Note: the PDK is modified. The flow below ran on ASAP7 with modified .lib files, in which the cells' delays, pin capacitances and power were randomly rescaled. The results are therefore not those of the original ASAP7. The other PDK files (.lef, .gds, wire RC) are unchanged.

===== src/rtl/control_pkg.sv =====
// Shared definitions for the multi-cycle control unit: FSM states, opcode map
// and ALU select bit positions.
package control_pkg;

  typedef enum logic [2:0] {
    ST_FETCH     = 3'd0,
    ST_DECODE    = 3'd1,
    ST_EXECUTE   = 3'd2,
    ST_INCREMENT = 3'd3,
    ST_HALT      = 3'd4
  } state_e;

  localparam int OPCODE_W = 4;

  localparam logic [OPCODE_W-1:0] OP_LOAD = 4'h0;
  localparam logic [OPCODE_W-1:0] OP_ADD  = 4'h1;
  localparam logic [OPCODE_W-1:0] OP_SUB  = 4'h2;
  localparam logic [OPCODE_W-1:0] OP_AND  = 4'h3;
  localparam logic [OPCODE_W-1:0] OP_IN   = 4'h4;
  localparam logic [OPCODE_W-1:0] OP_OUT  = 4'h5;
  localparam logic [OPCODE_W-1:0] OP_JMP  = 4'h6;
  localparam logic [OPCODE_W-1:0] OP_JZ   = 4'h7;
  localparam logic [OPCODE_W-1:0] OP_JNZ  = 4'h8;
  localparam logic [OPCODE_W-1:0] OP_JC   = 4'h9;
  localparam logic [OPCODE_W-1:0] OP_JNC  = 4'hA;
  localparam logic [OPCODE_W-1:0] OP_HLT  = 4'hF;

  localparam int ALU_S0 = 0;
  localparam int ALU_S1 = 1;
  localparam int ALU_S2 = 2;
  localparam int ALU_S3 = 3;
  localparam int ALU_S4 = 4;

  function automatic logic is_jump(input logic [OPCODE_W-1:0] op);
    return (op >= OP_JMP) && (op <= OP_JNC);
  endfunction

endpackage


===== src/rtl/status_flags.sv =====
// Carry/zero status registers, loaded from the ALU flags on request and frozen
// while the clock enable is low.
module status_flags (
  input  logic clock_i,
  input  logic clear_i,
  input  logic ce_i,
  input  logic load_i,
  input  logic carry_i,
  input  logic zero_i,
  output logic carry_o,
  output logic zero_o
);

  logic carry_q, carry_d;
  logic zero_q, zero_d;

  always_comb begin
    carry_d = carry_q;
    zero_d  = zero_q;
    if (ce_i && load_i) begin
      carry_d = carry_i;
      zero_d  = zero_i;
    end
  end

  always_ff @(posedge clock_i or posedge clear_i) begin
    if (clear_i) begin
      carry_q <= 1'b0;
      zero_q  <= 1'b0;
    end else begin
      carry_q <= carry_d;
      zero_q  <= zero_d;
    end
  end

  assign carry_o = carry_q;
  assign zero_o  = zero_q;

endmodule


===== src/rtl/control_unit.sv =====
// Multi-cycle fetch/decode/execute/increment controller with memory-ready wait
// states, clock enable, conditional jumps on registered flags and HALT.
module control_unit #(
  parameter int IR_W = 8,
  parameter int OP_W = 4
) (
  input  logic            clock,
  input  logic            clear,
  input  logic            clock_enable,
  input  logic [IR_W-1:0] ir,
  input  logic            carry,
  input  logic            zero,
  input  logic            mem_ready,
  output logic            mux_a,
  output logic            mux_b,
  output logic            mux_c,
  output logic            en_da,
  output logic            en_pc,
  output logic            en_in,
  output logic            ram_we,
  output logic [4:0]      alu_sel,
  output logic            halted
);
  import control_pkg::*;

  if (OP_W != OPCODE_W) begin : g_bad_op_w
    $error("control_unit: opcode map needs OP_W == 4");
  end
  if (IR_W < OP_W) begin : g_bad_ir_w
    $error("control_unit: IR_W must be at least OP_W");
  end

  logic [OPCODE_W-1:0] op;
  assign op = ir[IR_W-1 -: OP_W];

  if (IR_W > OP_W) begin : g_operand
    logic unused_operand;
    assign unused_operand = ^ir[IR_W-OP_W-1:0];
  end

  state_e state_q, state_d;
  logic   carry_q, zero_q;
  logic   flag_load;
  logic   jump_taken;
  logic   op_alu_da;
  logic   dec_exe;

  assign op_alu_da = (op == OP_LOAD) || (op == OP_ADD) || (op == OP_SUB) ||
                     (op == OP_AND)  || (op == OP_IN);

  assign jump_taken = (op == OP_JMP) ||
                      ((op == OP_JZ)  &&  zero_q)  ||
                      ((op == OP_JNZ) && !zero_q)  ||
                      ((op == OP_JC)  &&  carry_q) ||
                      ((op == OP_JNC) && !carry_q);

  assign flag_load = (state_q == ST_EXECUTE) &&
                     ((op == OP_ADD) || (op == OP_SUB) || (op == OP_AND));

  status_flags u_flags (
    .clock_i (clock),
    .clear_i (clear),
    .ce_i    (clock_enable),
    .load_i  (flag_load),
    .carry_i (carry),
    .zero_i  (zero),
    .carry_o (carry_q),
    .zero_o  (zero_q)
  );

  always_ff @(posedge clock or posedge clear) begin
    if (clear) begin
      state_q <= ST_FETCH;
    end else if (clock_enable) begin
      state_q <= state_d;
    end
  end

  always_comb begin
    state_d = state_q;
    en_in   = 1'b0;
    en_da   = 1'b0;
    en_pc   = 1'b0;
    ram_we  = 1'b0;
    mux_a   = 1'b0;
    halted  = 1'b0;
    unique case (state_q)
      ST_FETCH: begin
        en_in = 1'b1;
        if (mem_ready) state_d = ST_DECODE;
      end
      ST_DECODE: state_d = ST_EXECUTE;
      ST_EXECUTE: begin
        if (op_alu_da) begin
          en_da   = 1'b1;
          state_d = ST_INCREMENT;
        end else if (op == OP_OUT) begin
          ram_we = 1'b1;
          if (mem_ready) state_d = ST_INCREMENT;
        end else if (is_jump(op)) begin
          // A taken jump loads the target directly and skips INCREMENT.
          if (jump_taken) begin
            en_pc   = 1'b1;
            state_d = ST_FETCH;
          end else begin
            state_d = ST_INCREMENT;
          end
        end else if (op == OP_HLT) begin
          state_d = ST_HALT;
        end else begin
          state_d = ST_INCREMENT;
        end
      end
      ST_INCREMENT: begin
        en_pc   = 1'b1;
        mux_a   = 1'b1;
        state_d = ST_FETCH;
      end
      ST_HALT: halted = 1'b1;
      default: state_d = ST_FETCH;
    endcase
  end

  assign mux_b = (op == OP_LOAD) || (op == OP_ADD) || (op == OP_SUB) || (op == OP_AND);
  assign mux_c = (op == OP_IN) || (op == OP_OUT);

  assign dec_exe = (state_q == ST_DECODE) || (state_q == ST_EXECUTE);

  always_comb begin
    alu_sel         = '0;
    alu_sel[ALU_S0] = dec_exe && ((op == OP_AND) || (op == OP_IN) ||
                                  (op == OP_LOAD) || is_jump(op));
    alu_sel[ALU_S1] = dec_exe && ((op == OP_LOAD) || (op == OP_IN) ||
                                  (op == OP_OUT) || is_jump(op));
    alu_sel[ALU_S2] = (state_q == ST_INCREMENT) || (dec_exe && (op == OP_SUB));
    alu_sel[ALU_S3] = dec_exe && (op == OP_SUB);
    alu_sel[ALU_S4] = (state_q == ST_INCREMENT);
  end

endmodule


===== config.mk =====
export PLATFORM = asap7
export DESIGN_NAME = control_unit
export DESIGN_NICKNAME = d
export VERILOG_FILES = /design/src/rtl/control_pkg.sv /design/src/rtl/status_flags.sv /design/src/rtl/control_unit.sv
export SDC_FILE = /design/constraint.sdc
export NUM_CORES = 1
export LEC_CHECK = 0
export BC_NLDM_LIB_FILES = /design/modified/asap7sc7p5t_AO_RVT_FF_nldm_211120.lib /design/modified/asap7sc7p5t_INVBUF_RVT_FF_nldm_220122.lib /design/modified/asap7sc7p5t_OA_RVT_FF_nldm_211120.lib /design/modified/asap7sc7p5t_SIMPLE_RVT_FF_nldm_211120.lib /design/modified/asap7sc7p5t_SEQ_RVT_FF_nldm_220123.lib
export BUFFER_PORTS_ARGS = -buffer_cell BUFx2_ASAP7_75t_R
export CAP_MARGIN = 40
export CORE_MARGIN = 2
export CORE_UTILIZATION = 45
export CORNER = BC
export CTS_CLUSTER_SIZE = 10
export DETAILED_ROUTE_END_ITERATION = 16
export GPL_TIMING_DRIVEN = 1
export HOLD_SLACK_MARGIN = 8.0
export PLACE_DENSITY = 0.75
export SETUP_SLACK_MARGIN = 20.0
export SYNTH_ARGS = -nofsm -noshare
export SYNTH_HDL_FRONTEND = slang
export SYNTH_HIERARCHICAL = 1
export SYNTH_MINIMUM_KEEP_SIZE = 0
export SYNTH_SLANG_ARGS = --single-unit

===== constraint.sdc =====
# times in ps, capacitances in fF
create_clock -name clock -period 406 [get_ports clock]
set_input_delay 101.5 -clock clock [delete_from_list [all_inputs] [get_ports clock]]
set_output_delay 101.5 -clock clock [all_outputs]
set_load 2 [all_outputs]

===== asap7_excerpts/config.mk =====
# Excerpt of asap7/config.mk
# The design's config.mk overrides what is set with ?=.
export DONT_USE_CELLS          = *x1p*_ASAP7* *xp*_ASAP7*
export DONT_USE_CELLS          += SDF* ICG*
export IO_PLACER_H             ?= M4
export IO_PLACER_V             ?= M5
export MIN_ROUTING_LAYER       ?= M2
export MIN_CLK_ROUTING_LAYER   ?= M4
export MAX_ROUTING_LAYER       ?= M7

===== asap7_excerpts/tech.lef =====
# Excerpt of asap7/lef/asap7_tech_1x_201209.lef
LAYER M2
  TYPE ROUTING ;
  DIRECTION HORIZONTAL ;
  WIDTH 0.018 ;
  PITCH 0.045 0.036 ;
END M2
LAYER M3
  TYPE ROUTING ;
  DIRECTION VERTICAL ;
  PITCH 0.036 ;
  WIDTH 0.018 ;
END M3
LAYER M4
  TYPE ROUTING ;
  DIRECTION HORIZONTAL ;
  PITCH 0.048 ;
  WIDTH 0.024 ;
END M4
LAYER M5
  TYPE ROUTING ;
  DIRECTION VERTICAL ;
  PITCH 0.048 ;
  WIDTH 0.024 ;
END M5
LAYER M6
  TYPE ROUTING ;
  DIRECTION HORIZONTAL ;
  PITCH 0.064 ;
  WIDTH 0.032 ;
END M6
LAYER M7
  TYPE ROUTING ;
  DIRECTION VERTICAL ;
  PITCH 0.064 ;
  WIDTH 0.032 ;
  TYPE ROUTING ;
  DIRECTION VERTICAL ;
END M7
# Excerpt of asap7/lef/asap7sc7p5t_28_R_1x_220121a.lef
SITE asap7sc7p5t
  CLASS CORE ;
  SIZE 0.054 BY 0.270 ;
END asap7sc7p5t

===== asap7_excerpts/setRC.tcl =====
# Excerpt of asap7/setRC.tcl
# kohm/um and fF/um, for estimates until the routed wires are extracted.
set_layer_rc -layer M2 -resistance 4.62311E-02 -capacitance 1.84542E-01
set_layer_rc -layer M3 -resistance 3.63251E-02 -capacitance 1.53955E-01
set_layer_rc -layer M4 -resistance 2.03083E-02 -capacitance 1.89434E-01
set_layer_rc -layer M5 -resistance 1.93005E-02 -capacitance 1.71593E-01
set_layer_rc -layer M6 -resistance 1.18619E-02 -capacitance 1.76146E-01
set_layer_rc -layer M7 -resistance 1.25311E-02 -capacitance 1.47030E-01
set_wire_rc -signal -resistance 3.23151E-02 -capacitance 1.73323E-01
set_wire_rc -clock -resistance 5.13971E-02 -capacitance 1.44549E-01

===== asap7_excerpts/modified/cells.lib =====
/* modified .lib (not the original values) */
/* An excerpt, not the whole library; the values are the modified ones that the flow read. Cells:
   for some kinds of gate, the type with the most instances after synthesis. It also covers part of
   the worst setup path after layout. Some of that path's arcs have their delay table, with only the
   index points near the path's slews and loads. Where several tables fit an arc's edges, the
   slowest sets its delay; tables that set no delay on this path are left out. The other tables are
   samples, cut to their first index points. All files have the units and conditions of the first.
   Everything else is left out. */
/* /design/modified/asap7sc7p5t_AO_RVT_FF_nldm_211120.lib (modified) */
library (asap7sc7p5t_AO_RVT_FF_nldm_211120) {
  delay_model : table_lookup;
  capacitive_load_unit (1,ff);
  leakage_power_unit : "1pW";
  time_unit : "1ps";
  voltage_unit : "1V";
  nom_voltage : 0.77;
  lu_table_template (delay_template_7x7_x1) {
    variable_1 : input_net_transition;
    variable_2 : total_output_net_capacitance;
  }
  cell (AO21x1_ASAP7_75t_R) {
    area : 0.08748;
    leakage_power () {
      value : 59.871;
    }
    pin (Y) {
      direction : output;
      function : "(A1 * A2) + (B)";
      max_capacitance : 46.08;
      timing () {
        related_pin : "B";
        timing_sense : positive_unate;
        timing_type : combinational;
        when : "(!A1 * A2)";
        cell_fall (delay_template_7x7_x1) {
          index_1 ("5, 10, 20");
          index_2 ("0.72, 1.44, 2.88");
          values ( \
            "11.2394, 12.8767, 15.721", \
            "12.0755, 13.7141, 16.55", \
            "13.642, 15.2968, 18.1498" \
          );
        }
      }
    }
    pin (A1) {
      direction : input;
      capacitance : 0.73781;
    }
    pin (A2) {
      direction : input;
      capacitance : 0.754666;
    }
    pin (B) {
      direction : input;
      capacitance : 0.755011;
    }
  }
}
/* /design/modified/asap7sc7p5t_INVBUF_RVT_FF_nldm_220122.lib (modified) */
library (asap7sc7p5t_INVBUF_RVT_FF_nldm_211120) {
  lu_table_template (delay_template_7x7_x1) {
    variable_1 : input_net_transition;
    variable_2 : total_output_net_capacitance;
  }
  cell (BUFx2_ASAP7_75t_R) {
    area : 0.0729;
    pin (Y) {
      direction : output;
      function : "A";
      max_capacitance : 92.16;
      timing () {
        related_pin : "A";
        timing_sense : positive_unate;
        timing_type : combinational;
        cell_rise (delay_template_7x7_x1) {
          index_1 ("5, 10, 20");
          index_2 ("5.76, 11.52");
          values ( \
            "15.0126, 21.0654", \
            "16.2127, 22.2644", \
            "18.3249, 24.3757" \
          );
        }
      }
    }
    pin (A) {
      direction : input;
      capacitance : 0.68091;
    }
  }
  cell (BUFx6f_ASAP7_75t_R) {
    area : 0.1458;
    leakage_power () {
      value : 156.558;
    }
    pin (Y) {
      direction : output;
      function : "A";
      max_capacitance : 184.32;
    }
    pin (A) {
      direction : input;
      capacitance : 1.57313;
    }
  }
  cell (INVx1_ASAP7_75t_R) {
    area : 0.04374;
    leakage_power () {
      value : 22.179;
    }
    pin (Y) {
      direction : output;
      function : "!A";
      max_capacitance : 46.08;
    }
    pin (A) {
      direction : input;
      capacitance : 0.840971;
    }
  }
  cell (INVx3_ASAP7_75t_R) {
    area : 0.0729;
    pin (Y) {
      direction : output;
      function : "!A";
      max_capacitance : 92.16;
      timing () {
        related_pin : "A";
        timing_sense : negative_unate;
        timing_type : combinational;
        cell_fall (delay_template_7x7_x1) {
          index_1 ("20, 40");
          index_2 ("2.88, 5.76");
          values ( \
            "6.58962, 9.25552", \
            "8.30128, 11.8902" \
          );
        }
      }
    }
    pin (A) {
      direction : input;
      capacitance : 2.41012;
    }
  }
}
/* /design/modified/asap7sc7p5t_OA_RVT_FF_nldm_211120.lib (modified) */
library (asap7sc7p5t_OA_RVT_FF_nldm_211120) {
  lu_table_template (delay_template_7x7_x1) {
    variable_1 : input_net_transition;
    variable_2 : total_output_net_capacitance;
  }
  power_lut_template (power_template_7x7_x1) {
    variable_1 : input_transition_time;
    variable_2 : total_output_net_capacitance;
  }
  cell (OA211x2_ASAP7_75t_R) {
    area : 0.11664;
    pin (Y) {
      direction : output;
      function : "(A1 * B * C) + (A2 * B * C)";
      max_capacitance : 92.16;
      timing () {
        related_pin : "B";
        timing_sense : positive_unate;
        timing_type : combinational;
        when : "(A1 * A2 * C)";
        cell_fall (delay_template_7x7_x1) {
          index_1 ("5, 10");
          index_2 ("1.44, 2.88, 5.76");
          values ( \
            "20.201, 22.4753, 26.0881", \
            "21.4521, 23.7238, 27.3448" \
          );
        }
      }
    }
    pin (A1) {
      direction : input;
      capacitance : 0.638576;
    }
    pin (A2) {
      direction : input;
      capacitance : 0.673094;
    }
    pin (B) {
      direction : input;
      capacitance : 0.51568;
    }
    pin (C) {
      direction : input;
      capacitance : 0.527768;
    }
  }
  cell (OA21x2_ASAP7_75t_R) {
    area : 0.10206;
    leakage_power () {
      value : 144.439;
    }
    pin (Y) {
      direction : output;
      function : "(A1 * B) + (A2 * B)";
      max_capacitance : 92.16;
      internal_power () {
        related_pin : "B";
        when : "(!A1 * A2)";
        rise_power (power_template_7x7_x1) {
          index_1 ("5, 10");
          index_2 ("1.44, 2.88");
          values ( \
            "0.165825, 0.173499", \
            "0.161319, 0.168484" \
          );
        }
      }
    }
    pin (A1) {
      direction : input;
      capacitance : 0.729661;
    }
    pin (A2) {
      direction : input;
      capacitance : 0.765218;
    }
    pin (B) {
      direction : input;
      capacitance : 0.750859;
    }
  }
}
/* /design/modified/asap7sc7p5t_SIMPLE_RVT_FF_nldm_211120.lib (modified) */
library (asap7sc7p5t_SIMPLE_RVT_FF_nldm_250407) {
  lu_table_template (delay_template_7x7) {
    variable_1 : input_net_transition;
    variable_2 : total_output_net_capacitance;
  }
  power_lut_template (power_template_7x7) {
    variable_1 : input_transition_time;
    variable_2 : total_output_net_capacitance;
  }
  cell (AND2x2_ASAP7_75t_R) {
    area : 0.08748;
    cell_leakage_power : 112.409;
    leakage_power () {
      value : 112.409;
    }
    pin (Y) {
      direction : output;
      function : "(A * B)";
      max_capacitance : 92.16;
      timing () {
        related_pin : "B";
        timing_sense : positive_unate;
        timing_type : combinational;
        cell_fall (delay_template_7x7) {
          index_1 ("5, 10");
          index_2 ("1.44, 2.88");
          values ( \
            "9.1934, 10.6739", \
            "10.2772, 11.7578" \
          );
        }
      }
      internal_power () {
        related_pin : "B";
        rise_power (power_template_7x7) {
          index_1 ("5, 10");
          index_2 ("1.44, 2.88, 5.76");
          values ( \
            "0.542826, 0.560953, 0.5784", \
            "0.534617, 0.550462, 0.569675" \
          );
        }
      }
    }
    pin (A) {
      direction : input;
      capacitance : 0.672977;
    }
    pin (B) {
      direction : input;
      capacitance : 0.686643;
    }
  }
  cell (MAJx2_ASAP7_75t_R) {
    area : 0.13122;
    cell_leakage_power : 76.7821;
    leakage_power () {
      value : 76.7821;
    }
    pin (Y) {
      direction : output;
      function : "(A * B) + (A * C) + (B * C)";
      max_capacitance : 92.16;
      timing () {
        related_pin : "A";
        timing_sense : positive_unate;
        timing_type : combinational;
        cell_rise (delay_template_7x7) {
          index_1 ("5, 10");
          index_2 ("1.44, 2.88, 5.76");
          values ( \
            "10.3824, 11.9887, 14.7366", \
            "11.2847, 12.8886, 15.6298" \
          );
        }
      }
    }
    pin (A) {
      direction : input;
      capacitance : 0.706295;
    }
    pin (B) {
      direction : input;
      capacitance : 1.33825;
    }
    pin (C) {
      direction : input;
      capacitance : 1.15245;
    }
  }
  cell (NAND2x1_ASAP7_75t_R) {
    area : 0.08748;
    cell_leakage_power : 84.7064;
    leakage_power () {
      value : 84.7064;
    }
    pin (Y) {
      direction : output;
      function : "(!A) + (!B)";
      max_capacitance : 46.08;
      timing () {
        related_pin : "A";
        timing_sense : negative_unate;
        timing_type : combinational;
        cell_rise (delay_template_7x7) {
          index_1 ("5, 10");
          index_2 ("0.72, 1.44");
          values ( \
            "5.9713, 7.51304", \
            "7.23336, 8.78431" \
          );
        }
      }
    }
    pin (A) {
      direction : input;
      capacitance : 0.992662;
    }
    pin (B) {
      direction : input;
      capacitance : 0.994106;
    }
  }
  cell (NOR2x1_ASAP7_75t_R) {
    area : 0.08748;
    cell_leakage_power : 29.3587;
    leakage_power () {
      value : 29.3587;
    }
    pin (Y) {
      direction : output;
      function : "(!A * !B)";
      max_capacitance : 46.08;
      timing () {
        related_pin : "A";
        timing_sense : negative_unate;
        timing_type : combinational;
        cell_rise (delay_template_7x7) {
          index_1 ("5, 10");
          index_2 ("0.72, 1.44");
          values ( \
            "5.62883, 7.19599", \
            "6.63989, 8.25707" \
          );
        }
      }
    }
    pin (A) {
      direction : input;
      capacitance : 0.969602;
    }
    pin (B) {
      direction : input;
      capacitance : 0.982729;
    }
  }
  cell (OR2x2_ASAP7_75t_R) {
    area : 0.08748;
    cell_leakage_power : 103.595;
    leakage_power () {
      value : 103.595;
    }
    pin (Y) {
      direction : output;
      function : "(A) + (B)";
      max_capacitance : 92.16;
    }
    pin (A) {
      direction : input;
      capacitance : 0.671719;
    }
    pin (B) {
      direction : input;
      capacitance : 0.669289;
    }
  }
  cell (OR3x1_ASAP7_75t_R) {
    area : 0.08748;
    pin (Y) {
      direction : output;
      function : "(A) + (B) + (C)";
      max_capacitance : 46.08;
      timing () {
        related_pin : "B";
        timing_sense : positive_unate;
        timing_type : combinational;
        cell_fall (delay_template_7x7) {
          index_1 ("10, 20");
          index_2 ("0.72, 1.44");
          values ( \
            "16.0171, 18.0378", \
            "17.7551, 19.7741" \
          );
        }
      }
    }
    pin (A) {
      direction : input;
      capacitance : 0.764823;
    }
    pin (B) {
      direction : input;
      capacitance : 0.717429;
    }
    pin (C) {
      direction : input;
      capacitance : 0.756134;
    }
  }
  cell (TIEHIx1_ASAP7_75t_R) {
    area : 0.04374;
    cell_leakage_power : 0.761064;
    leakage_power () {
      value : 0.761064;
    }
    pin (H) {
      direction : output;
      function : "1";
    }
  }
  cell (XOR2x1_ASAP7_75t_R) {
    area : 0.17496;
    cell_leakage_power : 199.347;
    leakage_power () {
      value : 199.347;
    }
    pin (Y) {
      direction : output;
      function : "(A * !B) + (!A * B)";
      max_capacitance : 46.08;
      timing () {
        related_pin : "A";
        timing_sense : non_unate;
        timing_type : combinational;
        cell_rise (delay_template_7x7) {
          index_1 ("5, 10");
          index_2 ("0.72, 1.44, 2.88");
          values ( \
            "6.07917, 7.55462, 10.4098", \
            "6.92593, 8.40811, 11.2852" \
          );
        }
      }
    }
    pin (A) {
      direction : input;
      capacitance : 1.97252;
    }
    pin (B) {
      direction : input;
      capacitance : 1.96843;
    }
  }
}
/* /design/modified/asap7sc7p5t_SEQ_RVT_FF_nldm_220123.lib (modified) */
library (asap7sc7p5t_SEQ_RVT_FF_nldm_220123) {
  lu_table_template (delay_template_7x7) {
    variable_1 : input_net_transition;
    variable_2 : total_output_net_capacitance;
  }
  power_lut_template (passive_power_template_7x1) {
    variable_1 : input_transition_time;
  }
  cell (DFFASRHQNx1_ASAP7_75t_R) {
    area : 0.37908;
    leakage_power () {
      value : 116.309;
    }
    pin (QN) {
      direction : output;
      function : "IQN";
      max_capacitance : 46.08;
      timing () {
        related_pin : "CLK";
        timing_sense : non_unate;
        timing_type : rising_edge;
        cell_rise (delay_template_7x7) {
          index_1 ("5, 10");
          index_2 ("0.72, 1.44, 2.88");
          values ( \
            "38.0522, 41.6901, 47.6946", \
            "39.6128, 43.261, 49.2684" \
          );
        }
      }
    }
    pin (CLK) {
      direction : input;
      capacitance : 0.523278;
      internal_power () {
        when : "(!D * !RESETN * !SETN * !QN)";
        rise_power (passive_power_template_7x1) {
          index_1 ("5, 10");
          values ( \
            "0.34788, 0.342846" \
          );
        }
      }
    }
    pin (D) {
      direction : input;
      capacitance : 0.648366;
    }
    pin (RESETN) {
      direction : input;
      capacitance : 0.835025;
    }
    pin (SETN) {
      direction : input;
      capacitance : 1.21104;
    }
    ff (IQN,IQNN) {
      clear : "!SETN";
      clocked_on : "CLK";
      next_state : "!D";
      preset : "!RESETN";
    }
  }
}

(results with the modified .lib)
Word level (Yosys, flattened, before mapping):

Cells that the tools add are included.

* $lt $le $gt $ge: 2
* eq/ne operators: 17
* multiplexer cells: 21
* bitwise gates (word level): 1
* reductions and logical operators: 34

Operators with widths (number)
* logical OR 1 bit: 19
* two-way mux 3 bit: 6
* equality test 4 x 3 -> 1 bit (second input constant): 4
* equality test 4 bit (second input constant): 4
* two-way mux 1 bit: 12
* one-hot mux 3 bit (4 select lines): 1
* logical AND 1 bit: 10
* equality test 4 x 2 -> 1 bit (second input constant): 2
* equality test 3 x 2 -> 1 bit (second input constant): 2
* equality test 4 x 1 -> 1 bit (second input constant): 1
* >= comparator 4 x 3 -> 1 bit (second input constant): 1
* less-or-equal comparator 4 bit (second input constant): 1
* logical NOT 4 bit: 1
* inequality test 4 bit (second input constant): 1
* AND reduction 4 bit: 1
* equality test 3 x 1 -> 1 bit (second input constant): 1
* equality test 3 bit (second input constant): 1
* logical NOT 3 bit: 1
* logical NOT 1 bit: 2
* two-way mux 2 bit: 1
* inequality test 2 bit (second input constant): 1
* one-hot mux 1 bit (2 select lines): 1
* NOT 1 bit: 1

* register bits after elaboration: 5
* input bits: 14

Logic depth before layout (Yosys ltp):

* word-level depth: 11
* mapped depth: 6
* depth with buffers taken out: 6

Cells and area by module:

The synthesis kept the hierarchy.

By module, submodules not included
* control_unit: times used 1, cells an instance 65, area each 6.940 sq um, sequential area each 1.137 sq um
* status_flags: times used 1, cells an instance 11, area each 1.458 sq um, sequential area each 0.758 sq um

Worst setup path after synthesis:

OpenSTA, ideal clock, no wires.

* path type: input-to-output
* from: input port ir[6]
* to: output port alu_sel[0]
* arrival time: 170.2 ps
* slack: 134.3 ps
* stages on the path: 5
* cell sequence: BUFx3 -> OR3x1 -> OA211x2 -> AO21x1 -> AND2x2

* word-level cells in the longest chain between the ends: 5
* elaborated cells on any way between the ends: 10

RTL lines
* start, declared: RTL line control_unit.sv:10 `input logic [IR_W-1:0] ir,`
* parallel branches: the longest is 3 deep, another holds >= comparator 4 x 3 -> 1 bit
* logical OR 1 bit *: RTL line control_unit.sv:132 `(op == OP_LOAD) || is_jump(op));`
* logical AND 1 bit *: RTL line control_unit.sv:131 `alu_sel[ALU_S0] = dec_exe && ((op == OP_AND) || (op == OP_IN) ||`
* end, declared: RTL line control_unit.sv:21 `output logic [4:0] alu_sel,`

Every way passes the cells marked *.

Worst setup path after layout:

* from: input port ir[5]
* to: output port alu_sel[0]

Same word-level chain as after synthesis.

Use of the excerpt's cells after synthesis:

Cells by type
* INVx1: number 9, area of all instances 0.394 sq um
* AND2x2: number 6, area of all instances 0.525 sq um
* DFFASRHQNx1: number 5, area of all instances 1.895 sq um
* OA21x2: number 5, area of all instances 0.510 sq um
* NAND2x1: number 5, area of all instances 0.437 sq um
* AO21x1: number 4, area of all instances 0.350 sq um
* OA211x2: number 3, area of all instances 0.350 sq um
* BUFx6f: number 2, area of all instances 0.292 sq um
* NOR2x1: number 2, area of all instances 0.175 sq um
* OR2x2: number 2, area of all instances 0.175 sq um
* TIEHIx1: number 2, area of all instances 0.087 sq um
* XOR2x1: number 1, area of all instances 0.175 sq um
* MAJx2: number 1, area of all instances 0.131 sq um
* OR3x1: number 1, area of all instances 0.087 sq um
* BUFx2: number 1, area of all instances 0.073 sq um
* INVx3: number 1, area of all instances 0.073 sq um
* types not in the excerpt (13): number 26, area of all instances 2.668 sq um
* total: number 76, area of all instances 8.398 sq um

Worst setup path after layout, arc by arc:

With extracted wires. A load is pins plus wire; the timer also models wire resistance, so a delay can differ from the table's value at that load.

* path type: input-to-output
* arrival at the input port: 101.5 ps

Arc by arc
* BUFx2: timing arc A to Y, edges rise to rise, input wire delay 0.1 ps, input slew 0.2 ps, fanout 7, load capacitance 8.16 fF, cell delay 15.8 ps
* INVx3: timing arc A to Y, edges rise to fall, input wire delay 1.4 ps, input slew 22.8 ps, fanout 6, load capacitance 5.63 fF, cell delay 9.3 ps
* OR3x1: timing arc B to Y, edges fall to fall, input wire delay 0.4 ps, input slew 12.0 ps, fanout 1, load capacitance 0.60 fF, cell delay 16.0 ps
* OA211x2: timing arc B to Y, edges fall to fall, input wire delay 0.0 ps, input slew 6.2 ps, fanout 1, load capacitance 0.83 fF, cell delay 19.5 ps
* AO21x1: timing arc B to Y, edges fall to fall, input wire delay 0.1 ps, input slew 7.5 ps, fanout 1, load capacitance 0.70 fF, cell delay 11.6 ps
* AND2x2: timing arc B to Y, edges fall to fall, input wire delay 0.0 ps, input slew 5.4 ps, fanout 1, load capacitance 0.78 fF, cell delay 8.6 ps
* BUFx2: timing arc A to Y, edges fall to fall, input wire delay 0.1 ps, input slew 3.7 ps, fanout 1, load capacitance 2.29 fF, cell delay 11.0 ps

* arrival time: 195.7 ps
* required time: 304.5 ps
* slack: 108.8 ps

(results with the modified .lib)
==> impl_metrics.csv <==
group,metric,value,unit
status,status,"finished, final reports clean",
sta,period_needed,297.2,ps
sta,skew,0.9249,ps
floorplanning,ios,27,
clock_tree,clockBufferDepth,2,
setup_path,critPathKind,"in2out",
synth,syn_inst,76,
floorplanning,start_util,0.4861,
detailed_routing,first_pass_iters,2,
floorplanning,dieArea,69.22,um^2
global_routing,globalRouteTotalUtil,0.03128,
layout,layoutNonFillerInstCount,131,
sta,rsz0062_at_grt,"false",
setup_path,crit_path_end_kind,"primary output",
setup_path,start_kind,"input port",
placed_design,io_buffers,22,
layout,layout_common_cells,"BUFx2, INVx1, AND3x1, AND2x2",
clock_tree,clk_latency,20,ps
setup_path,r2r_cells,6,
placed_design,place_inst,127,
layout,area_delta_synth_final,29.17,%
sta,maxSlewHeadroom,0.7927,
power_and_ir_drop,irDropWorstVdd,3.749,mV
hold_path,hold_class,"reg2reg",
layout,num-nets-final,116,
placed_design,place_congestion,0.4887,
detailed_routing,remaining_drc_errors,0,
clock_tree,holdBufCountCts,0,
setup_path,critPathMaxFanout,7,
setup_path,regToRegStartpoint,"state_q[1]$_DFFE_PP0P_",
clock_tree,cts_resized,0,
sta,timing.setup.tns,0,ps
floorplanning,rows,15,
synth,synth_area_leader_cell,"DFFASRHQNx1",
synth,ys_seq_area_frac,0.2257,
flow_run,maxCapViolCount,0,
global_routing,grt_pass1_wl,287,um
layout,n_antenna_cell,0,
global_routing,grt_busiest_layer,"M2",
sta,setup_viol,0,
layout,drive_above_1_share,0.5347,
setup_path,crit_start,"ir[5]",
global_routing,grt_pass1_vias,657,
sta,drv_slew,0,
layout,final_common_cell,"BUFx2",
synth,synth_top_area_frac,0.2257,
clock_tree,post-cts-setup-buffers,0,
setup_path,required,305,ps
sta,max_freq,3365,MHz
detailed_routing,drtIter0Drc,31,
floorplanning,core,17.28,um^2
global_routing,gr-total-overflow,0,
detailed_routing,ant_nets,0,
clock_tree,cts-root-buf,"BUFx2",
global_routing,grt_use_m4,0.01560,
global_routing,grt_use_m2,0.07050,
floorplanning,die_h,8.320,um
clock_tree,tritoncts,"built",
power_and_ir_drop,power_density,15140,mW/mm^2
global_routing,use_m3,0.05485,
setup_path,r2r_slack,245,ps
clock_tree,cts_max_level,1,
clock_tree,clk_pin_slew_worst_paths,7,ps
clock_tree,cts_made_buffers,3,
hold_path,hp-start,"u_flags/zero_o$_DFFE_PP0P_",
setup_path,arrival,196,ps
synth,synth_cell_types,29,
placed_design,hpwl,149.1,um
synth,ys_seq_elements,5,
floorplanning,fp.dieW,8.320,um
layout,fillCellCount,94,
synth,syn_area_per_cell,0.1105,um^2
hold_path,min_path_cells,2,
detailed_routing,vias,674,
sta,finalHoldViolations,0,
synth,synth.area.top_cells,"DFFASRHQNx1, AND2x2, AND3x1",
global_routing,grt_max_degree,10,
hold_path,hold_end,"u_flags/zero_o$_DFFE_PP0P_",
detailed_routing,wl_per_cell,1.305,um
sta,timing.final.ws_setup,108.8,ps
detailed_routing,via_per_inst,5.145,
sta,fin_crit_sh,0.7320,
placed_design,post-place-ws,110.1,ps
sta,worst_pin_slew,66.34,ps
detailed_routing,routed_wl,171,um
clock_tree,cts.sinks,5,
power_and_ir_drop,p_leak,0.005978,uW
setup_path,r2r_end,"u_flags/carry_o$_DFFE_PP0P_",
synth,netlist_area,8.398,um^2
synth,yosys_warnings,33,
report_power, final:
group	total [uW]	leakage [uW]	switching (uW)	internal [uW]
clock	18.9	0.000104	7.76	11.1
combinational	93.1	0.00550	48.6	44.4
sequential	52.2	0.000368	19.0	33.3
area by class of cell:
class / count / area [um^2] / area share
Clock buffer: 4 / 0.2916 / 0.02688
Sequential cell: 5 / 1.895 / 0.1747
Tap cell: 30 / 0.8748 / 0.08065
Multi-Input combinational cell: 52 / 5.293 / 0.4879
Tie cell: 5 / 0.2187 / 0.02016
Inverter: 13 / 0.6707 / 0.06183
Timing Repair Buffer: 22 / 1.604 / 0.1478
synthesized netlist by cell type:
library cell  number
NAND2x2            2
INVx4              1
BUFx6f             2
AND4x2             2
BUFx3              1
OA211x2            3
OR3x1              1
AO21x2             1
AND2x2             6
XOR2x1             1
OR3x2              1
AND3x1             6
INVx1              9
DFFASRHQNx1        5
TIEHIx1            2
INVx3              1
NOR2x1             2
AND4x1             4
AOI21x1            2
OR2x2              2
AND2x4             1
AO21x1             4
OR4x1              1
BUFx2              1
OAI21x1            2
OA21x2             5
NAND2x1            5
INVx2              2
MAJx2              1
stage by stage:
step             util  total power (uW)  hold slack (ps)  instance area (um^2)
3_3_place_gp   0.6110             146.1            45.56                 10.56
3_5_place_dp   0.6110             146.8            45.52                 10.56
5_1_grt        0.6278             171.2            46.80                 10.85
6_report       0.6278             164.2            45.70                 10.85
2_1_floorplan       -             133.6            43.78                 8.529
4_1_cts        0.6278             165.8            45.88                 10.85
cells by family after synthesis:
family                     Yosys count  synth area share
and+or+nand+nor                     33            0.3819
other                                2           0.01042
adders and majority gates            1           0.01563
AOI/OAI and AO/OA                   17            0.2118
xor gates and xnor gates             1           0.02083
buffers and inverters               17            0.1337
DFF                                  5            0.2257
sequential cells by signal (all words and copies together) (netlist names):
| signal | flops |
|---|---|
| state_q | 3 |
| u_flags/zero_o | 1 |
| u_flags/carry_o | 1 |
layer usage:
layer | up-vias | wire length, um
M1 | 295 | -
M2 | 336 | 70
M3 | 33 | 75
M4 | 10 | 16
M5 | 0 | 8
M6 | 0 | 0
M7 | - | 0
worst max path at each step:
stage                  to  slack (ps)  cells after the start
5_1_grt        alu_sel[0]         106                      7
2_1_floorplan  alu_sel[0]         134                      5
4_1_cts        alu_sel[0]         110                      7
3_5_place_dp   alu_sel[0]         110                      7
3_3_place_gp   alu_sel[0]         110                      7
6_report       alu_sel[0]         109                      7
worst max-delay path, cell delays in order:
cell,delay [ps]
BUFx2,16
INVx3,9
OR3x1,16
OA211x2,20
AO21x1,12
AND2x2,9
BUFx2,11
No activity file was read; power rests on OpenSTA's default activity.
